[src/rtl/mips_ctrl_pkg.sv]
// Shared encodings and the per-stage control bundle for the MIPS pipeline control unit.
package mips_ctrl_pkg;

    localparam int unsigned OP_W    = 6;
    localparam int unsigned FUNCT_W = 6;
    localparam int unsigned JUMP_W  = 3;

    localparam logic [OP_W-1:0] OP_RTYPE = 6'b000000;
    localparam logic [OP_W-1:0] OP_J     = 6'b000010;
    localparam logic [OP_W-1:0] OP_JAL   = 6'b000011;
    localparam logic [OP_W-1:0] OP_BEQ   = 6'b000100;
    localparam logic [OP_W-1:0] OP_BNE   = 6'b000101;
    localparam logic [OP_W-1:0] OP_ADDI  = 6'b001000;
    localparam logic [OP_W-1:0] OP_SLTI  = 6'b001010;
    localparam logic [OP_W-1:0] OP_ANDI  = 6'b001100;
    localparam logic [OP_W-1:0] OP_ORI   = 6'b001101;
    localparam logic [OP_W-1:0] OP_LW    = 6'b100011;
    localparam logic [OP_W-1:0] OP_SW    = 6'b101011;

    localparam logic [FUNCT_W-1:0] FUNCT_JR  = 6'b001000;
    localparam logic [FUNCT_W-1:0] FUNCT_ADD = 6'b100000;
    localparam logic [FUNCT_W-1:0] FUNCT_SUB = 6'b100010;
    localparam logic [FUNCT_W-1:0] FUNCT_AND = 6'b100100;
    localparam logic [FUNCT_W-1:0] FUNCT_OR  = 6'b100101;
    localparam logic [FUNCT_W-1:0] FUNCT_SLT = 6'b101010;

    typedef enum logic [2:0] {
        ALU_AND = 3'b000,
        ALU_OR  = 3'b001,
        ALU_ADD = 3'b010,
        ALU_SUB = 3'b110,
        ALU_SLT = 3'b111
    } alu_ctrl_t;

    typedef struct packed {
        logic      regwrite;
        logic      memtoreg;
        logic      memwrite;
        logic      alusrc;
        logic      regdst;
        logic      jal;
        logic      branch;
        logic      nbranch;
        alu_ctrl_t alucontrol;
    } ctrl_t;

    localparam ctrl_t CTRL_BUBBLE = '{
        regwrite:   1'b0,
        memtoreg:   1'b0,
        memwrite:   1'b0,
        alusrc:     1'b0,
        regdst:     1'b0,
        jal:        1'b0,
        branch:     1'b0,
        nbranch:    1'b0,
        alucontrol: ALU_ADD
    };

endpackage

[src/rtl/ctrl_decode.sv]
// Combinational main/ALU decoder: op/funct to control bundle, jump select, immext and illegal flag.
module ctrl_decode
    import mips_ctrl_pkg::*;
#(
    parameter bit EXT_ISA = 1'b1
) (
    input  logic [OP_W-1:0]    op,
    input  logic [FUNCT_W-1:0] funct,
    output ctrl_t              ctrl,
    output logic [JUMP_W-1:0]  jump,
    output logic               immext,
    output logic               illegal
);

    // Unknown encodings fall through to the bubble so no X ever leaves the decoder.
    always_comb begin
        ctrl    = CTRL_BUBBLE;
        jump    = '0;
        immext  = 1'b0;
        illegal = 1'b0;
        case (op)
            OP_RTYPE: begin
                case (funct)
                    FUNCT_JR:  jump = 3'b010;
                    FUNCT_ADD: begin ctrl.regwrite = 1'b1; ctrl.regdst = 1'b1; ctrl.alucontrol = ALU_ADD; end
                    FUNCT_SUB: begin ctrl.regwrite = 1'b1; ctrl.regdst = 1'b1; ctrl.alucontrol = ALU_SUB; end
                    FUNCT_AND: begin ctrl.regwrite = 1'b1; ctrl.regdst = 1'b1; ctrl.alucontrol = ALU_AND; end
                    FUNCT_OR:  begin ctrl.regwrite = 1'b1; ctrl.regdst = 1'b1; ctrl.alucontrol = ALU_OR;  end
                    FUNCT_SLT: begin ctrl.regwrite = 1'b1; ctrl.regdst = 1'b1; ctrl.alucontrol = ALU_SLT; end
                    default:   illegal = 1'b1;
                endcase
            end
            OP_J: jump = 3'b001;
            OP_JAL: begin
                jump          = 3'b101;
                ctrl.regwrite = 1'b1;
                ctrl.alusrc   = 1'b1;
                ctrl.jal      = 1'b1;
            end
            OP_LW: begin
                ctrl.regwrite = 1'b1;
                ctrl.alusrc   = 1'b1;
                ctrl.memtoreg = 1'b1;
            end
            OP_SW: begin
                ctrl.alusrc   = 1'b1;
                ctrl.memwrite = 1'b1;
            end
            OP_BEQ: begin
                ctrl.branch     = 1'b1;
                ctrl.alucontrol = ALU_SUB;
            end
            OP_ADDI: begin
                ctrl.regwrite = 1'b1;
                ctrl.alusrc   = 1'b1;
            end
            OP_BNE: begin
                if (EXT_ISA) begin
                    ctrl.nbranch    = 1'b1;
                    ctrl.alucontrol = ALU_SUB;
                end else begin
                    illegal = 1'b1;
                end
            end
            OP_ANDI: begin
                if (EXT_ISA) begin
                    ctrl.regwrite = 1'b1; ctrl.alusrc = 1'b1; ctrl.alucontrol = ALU_AND; immext = 1'b1;
                end else begin
                    illegal = 1'b1;
                end
            end
            OP_ORI: begin
                if (EXT_ISA) begin
                    ctrl.regwrite = 1'b1; ctrl.alusrc = 1'b1; ctrl.alucontrol = ALU_OR; immext = 1'b1;
                end else begin
                    illegal = 1'b1;
                end
            end
            OP_SLTI: begin
                if (EXT_ISA) begin
                    ctrl.regwrite = 1'b1; ctrl.alusrc = 1'b1; ctrl.alucontrol = ALU_SLT;
                end else begin
                    illegal = 1'b1;
                end
            end
            default: illegal = 1'b1;
        endcase
    end

endmodule

[src/rtl/pipe_ctrl_unit.sv]
// Pipelined control unit: decodes in D, carries the control bundle through E/M/W, resolves branches.
module pipe_ctrl_unit
    import mips_ctrl_pkg::*;
#(
    parameter bit BRANCH_IN_DECODE = 1'b0,
    parameter bit EXT_ISA          = 1'b1
) (
    input  logic                clk,
    input  logic                reset_n,
    input  logic [OP_W-1:0]     op_d,
    input  logic [FUNCT_W-1:0]  funct_d,
    input  logic                equal_d,
    input  logic                zero_e,
    input  logic                stall_e,
    input  logic                flush_e,
    output logic [JUMP_W-1:0]   jump_d,
    output logic                immext_d,
    output logic                illegal_d,
    output logic                pcsrc,
    output logic                regwrite_e,
    output logic                memtoreg_e,
    output logic                memwrite_e,
    output logic                alusrc_e,
    output logic                regdst_e,
    output logic                jal_e,
    output logic [2:0]          alucontrol_e,
    output logic                regwrite_m,
    output logic                memtoreg_m,
    output logic                memwrite_m,
    output logic                jal_m,
    output logic                regwrite_w,
    output logic                memtoreg_w,
    output logic                jal_w,
    output logic                illegal_seen
);

    ctrl_t ctrl_d;
    ctrl_t ctrl_e;
    logic  unused_c;

    ctrl_decode #(
        .EXT_ISA (EXT_ISA)
    ) u_decode (
        .op      (op_d),
        .funct   (funct_d),
        .ctrl    (ctrl_d),
        .jump    (jump_d),
        .immext  (immext_d),
        .illegal (illegal_d)
    );

    // E register: flush wins over stall, stall holds.
    always_ff @(posedge clk or negedge reset_n) begin
        if (!reset_n) begin
            ctrl_e <= CTRL_BUBBLE;
        end else if (flush_e) begin
            ctrl_e <= CTRL_BUBBLE;
        end else if (!stall_e) begin
            ctrl_e <= ctrl_d;
        end
    end

    // Sticky flag: only an illegal decode actually captured into E counts.
    always_ff @(posedge clk or negedge reset_n) begin
        if (!reset_n) begin
            illegal_seen <= 1'b0;
        end else if (!flush_e && !stall_e && illegal_d) begin
            illegal_seen <= 1'b1;
        end
    end

    // M register: a held E must not also advance, so M takes a bubble.
    always_ff @(posedge clk or negedge reset_n) begin
        if (!reset_n) begin
            regwrite_m <= 1'b0;
            memtoreg_m <= 1'b0;
            memwrite_m <= 1'b0;
            jal_m      <= 1'b0;
        end else if (stall_e && !flush_e) begin
            regwrite_m <= 1'b0;
            memtoreg_m <= 1'b0;
            memwrite_m <= 1'b0;
            jal_m      <= 1'b0;
        end else begin
            regwrite_m <= ctrl_e.regwrite;
            memtoreg_m <= ctrl_e.memtoreg;
            memwrite_m <= ctrl_e.memwrite;
            jal_m      <= ctrl_e.jal;
        end
    end

    always_ff @(posedge clk or negedge reset_n) begin
        if (!reset_n) begin
            regwrite_w <= 1'b0;
            memtoreg_w <= 1'b0;
            jal_w      <= 1'b0;
        end else begin
            regwrite_w <= regwrite_m;
            memtoreg_w <= memtoreg_m;
            jal_w      <= jal_m;
        end
    end

    assign regwrite_e   = ctrl_e.regwrite;
    assign memtoreg_e   = ctrl_e.memtoreg;
    assign memwrite_e   = ctrl_e.memwrite;
    assign alusrc_e     = ctrl_e.alusrc;
    assign regdst_e     = ctrl_e.regdst;
    assign jal_e        = ctrl_e.jal;
    assign alucontrol_e = 3'(ctrl_e.alucontrol);

    always_comb begin
        pcsrc = 1'b0;
        if (BRANCH_IN_DECODE) begin
            pcsrc = (ctrl_d.branch & equal_d) | (ctrl_d.nbranch & ~equal_d);
        end else begin
            pcsrc = (ctrl_e.branch & zero_e) | (ctrl_e.nbranch & ~zero_e);
        end
    end

    // Only one of the two compare sources is consumed, depending on BRANCH_IN_DECODE.
    assign unused_c = &{1'b0, equal_d, zero_e, ctrl_e.branch, ctrl_e.nbranch};

endmodule
[config.mk]
export PLATFORM = asap7
export DESIGN_NAME = pipe_ctrl_unit
export DESIGN_NICKNAME = d
export VERILOG_FILES = /design/src/rtl/mips_ctrl_pkg.sv /design/src/rtl/ctrl_decode.sv /design/src/rtl/pipe_ctrl_unit.sv
export SDC_FILE = /design/constraint.sdc
export NUM_CORES = 1
export LEC_CHECK = 0
export BUFFER_PORTS_ARGS = -buffer_cell BUFx2_ASAP7_75t_R
export CORE_MARGIN = 0.5
export CORE_UTILIZATION = 40
export CORNER = TC
export CTS_BUF_LIST = BUFx8_ASAP7_75t_R BUFx16f_ASAP7_75t_R
export CTS_CLUSTER_DIAMETER = 25
export DETAILED_ROUTE_END_ITERATION = 6
export MAX_ROUTING_LAYER = M5
export PLACE_DENSITY = 0.72
export SYNTH_ARGS = -nofsm -noshare
export SYNTH_HDL_FRONTEND = slang
export SYNTH_SLANG_ARGS = --single-unit
export TNS_END_PERCENT = 10
[constraint.sdc]
# times in ps, capacitances in fF
create_clock -name clk -period 210 [get_ports clk]
set_input_delay 10.5 -clock clk [delete_from_list [all_inputs] [get_ports clk]]
set_output_delay 10.5 -clock clk [all_outputs]
set_load 5 [all_outputs]
==> impl_metrics.yaml, run 1 <==
status:
  status: "finished clean"
yosys:
  synth_area_leaders: "DFFASRHQNx1, INVx1, AO32x1"
  postSynthAreaPerCell_um2: 0.131
  async_flop_share_pct: 100
  synth_top_area_share_pct: 43.1
  ys_ff_latch: 19
  ys_types: 29
  syn_inst: 127
  ys_seq_area_share_pct: 43.1
  synth_common_cells: "INVx1, DFFASRHQNx1, NOR2x1"
  synthFlopType: "DFFASRHQNx1"
  synth.largest_area_cell: "DFFASRHQNx1"
  yosysWarnings: 1
  synth.most_common_cell: "INVx1"
  syn_area_um2: 16.7
run:
  drv_cap: 0
floorplan:
  coreArea_um2: 39.6
  fp.dieH_um: 7.46
  rows: 23
  start_util_pct: 42.2
  die-area_um2: 55.7
  io_pins: 41
  die_width_um: 7.46
drt:
  wl_m4_um: 17
  wirelength_um: 293
  post_drt_wl_per_cell_um: 1.27
  wl_m2_um: 112
  drtIter0Drc: 19
  dr_wl_m3_um: 152
  via_per_inst: 5.61
  drcViolationCount: 0
  dr_total_vias: 1290
  ant_nets: 0
  firstDrtPassIters: 2
cts:
  h-tree-depth: 1
  cts_tree: "built"
  root_buffer: "BUFx8"
  cts_max_path_buffers: 2
  path_clk_slew_ps: 14
  clk_latency_ps: 44
  cts.sinks: 19
  cts_buffers: 3
critical_path:
  worstPathRequired_ps: 200
  arrival_ps: 173
  path_buf_inv: 1
  crit_slowest_cell: "DFFASRHQNx1"
  crit_chain: "NAND2x1 -> OA21x2 -> BUFx2"
  cp-start-kind: "flop"
  endpoint_kind: "output pin"
  cp_max_fo: 2
  critical_path.max_stage_delay_ps: 64
  crit_family: "flip-flops"
  crit_type: "reg -> out"
min_path:
  hp-class: "in -> async"
sta:
  fmax_mhz: 5450
  setup_tns_ps: 0
  rsz0062_at_grt: "no"
  relSlewSlack_pct: 76.1
  finalHoldViolations: 0
  setup_violations: 0
  fin_skew_ps: 1.83
  slew_viol_final: 0
  worstMarginPinSlew_ps: 76.5
  fin_crit_ps: 184
  whs_ps: 0.710
  fin_crit_sh_pct: 87.4
global_route:
  grt_overflow_total: 0
  track_usage_pct: 8.80
  grt_pass1_vias: 1232
  grt_pass1_wl_um: 509
  grt_max_degree: 19
layout:
  layout.nets: 203
  drive_gt1_share_pct: 38.6
  num_antenna_cells: 0
  synthToLayoutAreaGrowth_pct: 29.9
placement:
  io_buffer_count: 39
  dp.final_hpwl_um: 241
  place.gp.congestion: 0.553
pwr:
  total_power_uw: 192
  p_per_area_nw_per_um2: 8880
  p_leak_nw: 15.3
  ir_worst_vdd_uv: 3390
-- flip-flops by register name, indices dropped and copies added, names as in the netlist --
| name | count |
|---|---|
| alucontrol_e | 3 |
| ctrl_e | 2 |
| alusrc_e | 1 |
| illegal_seen | 1 |
| jal_e | 1 |
| jal_m | 1 |
| jal_w | 1 |
| memtoreg_e | 1 |
| memtoreg_m | 1 |
| memtoreg_w | 1 |
| memwrite_e | 1 |
| memwrite_m | 1 |
| regdst_e | 1 |
| regwrite_e | 1 |
| regwrite_m | 1 |
| regwrite_w | 1 |
-- per-stage QoR --
step | util [%] | cell area [µm²] | std cells | setup slack (ps)
global placement | 52.6 | 20.8 | 222 | 21.5
detailed placement | 52.6 | 20.8 | 222 | 19.9
finish | 54.8 | 21.7 | 230 | 26.5
global route | 54.8 | 21.7 | 230 | 20.6
floorplan | - | 17.5 | 145 | 32.9
CTS | 54.8 | 21.7 | 230 | 25.8
-- cell families after synthesis --
kind of cell	share of synthesized area (%)
buffers and inverters	14.5
and+or+nand+nor	22.7
other	0.262
DFF	43.1
AOI/OAI and AO/OA	19.4
-- power by group --
part	switching, mW	total (mW)	internal [mW]
combinational	0.0268	0.0423	0.0156
sequential	0.000748	0.0656	0.0649
clock	0.0346	0.0845	0.0498
-- metal layers --
layer | global-route usage [%] | vias to the layer above | part of all wire, %
M7 | - | - | 0
M6 | - | 0 | 0
M5 | 2.49 | 0 | 3.4
M4 | 0.886 | 21 | 5.8
M3 | 14.9 | 82 | 52
M2 | 14.4 | 675 | 38
M1 | - | 512 | -
-- repair_timing --
action	4_1_cts	5_1_grt
resized for setup	0	0
hold buffers	4	0
setup buffers	0	0
hold endpoints to repair	19	0
-- path summary, 6_finish.rpt --
check	slack [ps]	depth (start not counted)	from	end
worst max register to register	76	2	ctrl_e[4]$_DFFE_PN0P_	ctrl_e[4]$_DFFE_PN0P_
worst max-delay path	26	3	ctrl_e[4]$_DFFE_PN0P_	pcsrc
max in group asynchronous	149	5	reset_n	jal_m$_DFF_PN0_
min in group clk	0.8	3	flush_e	ctrl_e[4]$_DFFE_PN0P_
worst min-delay path	0.7	4	reset_n	alucontrol_e[1]$_DFFE_PN1P_
worst min register to register	49	1	jal_m$_DFF_PN0_	jal_w$_DFF_PN0_
-- cell usage in the layout (no fill, tap or decap), types with 2 or more instances in the layout --
master,n
NAND2x1,5
AO221x1,3
INVx2,3
AND4x1,2
DFFASRHQNx1,19
AO21x1,5
AND2x2,4
OR3x1,5
OAI21x1,2
NOR2x2,2
BUFx2,43
OR2x2,3
BUFx8,3
AND4x2,2
INVx1,31
AND3x1,3
OR4x1,2
OA211x2,4
AO32x1,6
NOR2x1,8
TIEHIx1,19
OA21x2,2
-- worst min-delay path: cells and delay by family --
| family | cells | cell delay, ps |
|---|---|---|
| buf+inv | 4 | 62 |
-- cell type report --
class / instances / area, µm²
flip-flops and latches: 19 / 7.20
clock inverters: 1 / 0.0583
inverters: 33 / 1.47
multi-input cells: 65 / 7.03
clock buffers: 3 / 0.525
fillers: 206 / 17.9
well taps: 46 / 1.34
repair buffers: 44 / 3.22
tie cells: 19 / 0.831
Power figures use the tool's default switching activity.
==> run 2: changes to the inputs <==
Settings changed: PLACE_DENSITY 0.72 to 0.66.
==> run 2 against run 1 <==
Against the previous run:
- cell count did not move
- setup slack got worse by 1.2 ps
- die area did not move
- sequential share of layout area did not move
- clock-buffer cell count did not move
- clock power fell by 0.6%
- wire length rose by 5.5%
- non-clock buffer count did not move
- critical endpoint unchanged
==> impl_metrics.yaml, run 2 (synthesis results as in run 1) <==
floorplan:
  io_pins: 41
  die-area_um2: 55.7
  coreArea_um2: 39.6
  rows: 23
  fp.dieH_um: 7.46
  die_width_um: 7.46
  start_util_pct: 42.2
layout:
  synthToLayoutAreaGrowth_pct: 29.9
  most-common-layout-cells: "BUFx2, INVx1, DFFASRHQNx1, TIEHIx1, NOR2x1"
  fillers: 233
  largest_reg_flops: 3
  drive_gt1_share_pct: 38.6
  layout.nets: 203
  num_antenna_cells: 0
  utilization_pct: 54.8
  layout_commonest_cell: "BUFx2"
  fin_area_um2: 21.7
cts:
  path_clk_slew_ps: 14
  clk_latency_ps: 44
  h-tree-depth: 1
  cts_max_path_buffers: 2
  cts_tree: "built"
  root_buffer: "BUFx8"
  cts_buffers: 3
  cts.sinks: 19
drt:
  wirelength_um: 309
  via_per_inst: 5.63
  wl_m4_um: 18
  dr_wl_m3_um: 159
  drcViolationCount: 0
  wl_m2_um: 112
  ant_nets: 0
  post_drt_wl_per_cell_um: 1.34
  firstDrtPassIters: 3
  dr_total_vias: 1295
  drtIter0Drc: 21
global_route:
  grt_pass1_vias: 1263
  track_usage_pct: 9.58
  grt_pass1_wl_um: 532
  grt_max_degree: 19
  grt_overflow_total: 0
placement:
  place.gp.congestion: 0.541
  pre_cts_slack_ps: 17.1
  dp.final_hpwl_um: 252
  io_buffer_count: 39
  placed_area_um2: 20.8
critical_path:
  crit_slowest_cell: "DFFASRHQNx1"
  arrival_ps: 174
  endpoint_kind: "output pin"
  crit_type: "reg -> out"
  crit_family: "flip-flops"
  worstPathRequired_ps: 200
  path_buf_inv: 1
  crit_chain: "NAND2x1 -> OA21x2 -> BUFx2"
  critical_path.max_stage_delay_ps: 66
  cp_max_fo: 2
  cp-start-kind: "flop"
sta:
  relSlewSlack_pct: 75.4
  finalHoldViolations: 0
  worstMarginPinSlew_ps: 78.7
  setup_ws_ps: 25.3
  setup_tns_ps: 0
  fin_crit_ps: 185
  fin_crit_sh_pct: 88.0
  slew_viol_final: 0
  setup_violations: 0
  rsz0062_at_grt: "no"
  fin_skew_ps: 0.231
  fmax_mhz: 5410
pwr:
  ir_worst_vdd_uv: 3570
  p_leak_nw: 15.3
  p_per_area_nw_per_um2: 8860
min_path:
  hp-class: "in -> async"
status:
  status: "finished clean"
run:
  drv_cap: 0
==> run 2: path summary, 6_finish.rpt <==
| check | from | slack [ps] | cells after the start | end |
|---|---|---|---|---|
| max | ctrl_e[4]$_DFFE_PN0P_ | 25 | 3 | pcsrc |
| min | reset_n | 0.2 | 4 | alucontrol_e[1]$_DFFE_PN1P_ |
| max reg2reg | ctrl_e[4]$_DFFE_PN0P_ | 72 | 2 | ctrl_e[4]$_DFFE_PN0P_ |
| min reg2reg | jal_m$_DFF_PN0_ | 49 | 1 | jal_w$_DFF_PN0_ |
| max in group asynchronous | reset_n | 148 | 5 | regdst_e$_DFFE_PN0P_ |
| min in group clk | flush_e | 2 | 3 | ctrl_e[4]$_DFFE_PN0P_ |
==> run 2: cell type report <==
cell class | instances | area (µm²) | area share (%)
Tie cell | 19 | 0.831 | 3.83
Sequential cell | 19 | 7.20 | 33.2
Clock buffer | 3 | 0.525 | 2.42
Timing Repair Buffer | 44 | 3.22 | 14.9
Tap cell | 46 | 1.34 | 6.19
Multi-Input combinational cell | 65 | 7.03 | 32.4
Clock inverter | 1 | 0.0583 | 0.269
Inverter | 33 | 1.47 | 6.79
==> run 2: tightest hold or removal path, delay by kind of cell <==
| kind | cells | cell delay, ps |
|---|---|---|
| buffers and inverters | 4 | 62 |
==> run 2: metrics by stage <==
step | instances | hold slack [ps] | power (mW)
2_1_floorplan | 145 | -16.2 | 0.0973
3_3_place_gp | 222 | 24.1 | 0.108
4_1_cts | 230 | 0.328 | 0.193
5_1_grt | 230 | 0.274 | 0.198
6_report | 230 | 0.188 | 0.192
3_5_place_dp | 222 | 24.7 | 0.108
==> run 2: what timing repair did <==
item	CTS	global route
gates resized for setup	0	0
hold buffers	4	0
endpoints found under the hold margin	19	0
setup buffers	0	0
endpoints found under the setup margin	0	0
==> run 2: per-layer routing <==
layer / vias up / global-route usage [%] / share of wire [%]
M1: 512 / - / -
M2: 688 / 14.4 / 36
M3: 70 / 16.3 / 51
M4: 25 / 1.33 / 5.8
M5: 0 / 3.73 / 6.1
M6: 0 / - / 0
M7: - / - / 0
==> run 2: report_power, final <==
part           internal [mW]  total (mW)  switching (mW)
sequential            0.0649      0.0656        0.000719
combinational         0.0156      0.0425          0.0269
clock                 0.0498      0.0840          0.0342
total                  0.130       0.192          0.0619
==> run 3: changes to the inputs <==
==> constraint.sdc (replaced) <==
# times in ps, capacitances in fF
create_clock -name clk -period 210 [get_ports clk]
set_input_delay 21 -clock clk [delete_from_list [all_inputs] [get_ports clk]]
set_output_delay 21 -clock clk [all_outputs]
set_load 5 [all_outputs]
==> run 3 against run 2 <==
Against the previous run:
- worst hold slack improved by 0.66 ps
- design area down 0.20%
- fmax decreased by 7.9%
- first-iteration DRC count up 67%
- clock skew barely moved
- wire length down 0.97%
- critical path type is now in -> out
- critical endpoint is now illegal_d
==> impl_metrics.yaml, run 3 (synthesis results as in run 1) <==
layout:
  fin_area_um2: 21.6
  synthToLayoutAreaGrowth_pct: 29.6
  most-common-layout-cells: "BUFx2, INVx1, DFFASRHQNx1, TIEHIx1, NOR2x1"
  seqCellArea_um2: 7.20
  drive_gt1_share_pct: 38.3
  fillers: 226
  num_antenna_cells: 0
  layout.nets: 202
  largest_reg_flops: 3
  layout_commonest_cell: "BUFx2"
  multi_input_area_um2: 7.03
placement:
  place.gp.congestion: 0.545
  placed_area_um2: 21.0
  io_buffer_count: 39
  dp.final_hpwl_um: 257
critical_path:
  arrival_ps: 180
  cp_max_fo: 4
  worstPathRequired_ps: 189
  endpoint_kind: "output pin"
  reg2reg_depth: 2
  crit_type: "in -> out"
  cp-start-kind: "input port"
cts:
  clk_latency_ps: 44
  h-tree-depth: 1
  cts_setup_buffers: 0
  cts_tree: "built"
  cts_buffers: 3
  root_buffer: "BUFx8"
  cts_max_path_buffers: 2
  cts.sinks: 19
  path_clk_slew_ps: 14
global_route:
  grt_max_degree: 20
  grt_pass1_vias: 1201
  grt_overflow_total: 0
  track_usage_pct: 9.24
  grt_pass1_wl_um: 516
run:
  drv_cap: 0
sta:
  fin_crit_sh_pct: 95.5
  relSlewSlack_pct: 73.1
  rsz0062_at_grt: "no"
  setup_tns_ps: 0
  finalHoldViolations: 0
  slew_viol_final: 0
  fin_skew_ps: 0.257
  fin_crit_ps: 201
  setup_violations: 0
  fmax_mhz: 4980
  worstMarginPinSlew_ps: 86.2
drt:
  drtIter0Drc: 35
  via_per_inst: 5.68
  post_drt_wl_per_cell_um: 1.34
  wirelength_um: 306
  ant_nets: 0
  drcViolationCount: 0
  firstDrtPassIters: 3
  dr_total_vias: 1301
min_path:
  hp-class: "in -> async"
floorplan:
  coreArea_um2: 39.6
  die-area_um2: 55.7
  rows: 23
  fp.dieH_um: 7.46
  io_pins: 41
  start_util_pct: 42.2
  die_width_um: 7.46
pwr:
  power_frac_seq_pct: 34.3
  power_switching_uw: 61.2
  p_per_area_nw_per_um2: 8850
  p_comb_share_pct: 22.2
  p_leak_nw: 15.3
  p_int_uw: 130
  power.share.switching_pct: 32.0
  ir_worst_vdd_uv: 3460
  clkPwrFrac_pct: 43.5
status:
  status: "finished clean"
==> run 3: cell types whose count changed in the layout (fill, tap and decap cells not counted) <==
cell,delta
BUFx2,-3
BUFx3,+2
==> run 3: worst max-delay path: stages <==
cell and delay, ps:
BUFx2 21, NOR2x2 15, AND5x1 47, AOI21x1 11
AO221x1 35, BUFx2 30
==> run 3: through the flow <==
step	utilization (%)	power (mW)	setup WS, ps	hold slack (ps)	cells
4_1_cts	54.7	0.193	8.93	2.44	229
5_1_grt	54.7	0.198	4.01	3.51	229
2_1_floorplan	-	0.0973	22.4	-5.67	145
3_5_place_dp	53.0	0.109	9.44	35.9	224
3_3_place_gp	53.0	0.108	9.52	34.5	224
6_report	54.7	0.191	9.36	0.852	229
==> run 3: what timing repair did <==
action,in CTS,in global routing
hold endpoints to repair,19,0
hold buffers,1,0
resized for setup,0,0
==> run 3: power by group through the flow <==
stage	registers (mW)	logic, mW	clock network [mW]
after floorplan	0.0670	0.0303	0
after global routing	0.0656	0.0446	0.0880
after global placement	0.0671	0.0414	0
final	0.0656	0.0425	0.0833
after detailed placement	0.0671	0.0421	0
after CTS	0.0656	0.0424	0.0847
==> run 3: area by class of cell <==
cell class              count  area share [%]
clock inverters             1           0.270
multi-input cells          65            32.5
flip-flops and latches     19            33.3
repair buffers             43            14.7
clock buffers               3            2.43
inverters                  33            6.81
tie cells                  19            3.84
well taps                  46            6.20
==> run 3: final timing paths <==
| path | start | endpoint | slack [ps] |
|---|---|---|---|
| setup / recovery | funct_d[2] | illegal_d | 9 |
| hold / removal | reset_n | ctrl_e[4]$_DFFE_PN0P_ | 0.9 |
| setup reg to reg | ctrl_e[4]$_DFFE_PN0P_ | ctrl_e[4]$_DFFE_PN0P_ | 74 |
| hold reg to reg | jal_m$_DFF_PN0_ | jal_w$_DFF_PN0_ | 49 |
| max in group asynchronous | reset_n | alucontrol_e[1]$_DFFE_PN1P_ | 166 |
| min in group clk | flush_e | ctrl_e[4]$_DFFE_PN0P_ | 13 |
==> run 3: per-layer routing <==
layer | wire (µm) | global-route usage (%) | up-vias
M1 | - | - | 510
M2 | 109 | 14.5 | 687
M3 | 160 | 15.4 | 79
M4 | 20 | 1.55 | 25
M5 | 16 | 3.03 | 0
M6 | 0 | - | 0
M7 | 0 | - | -
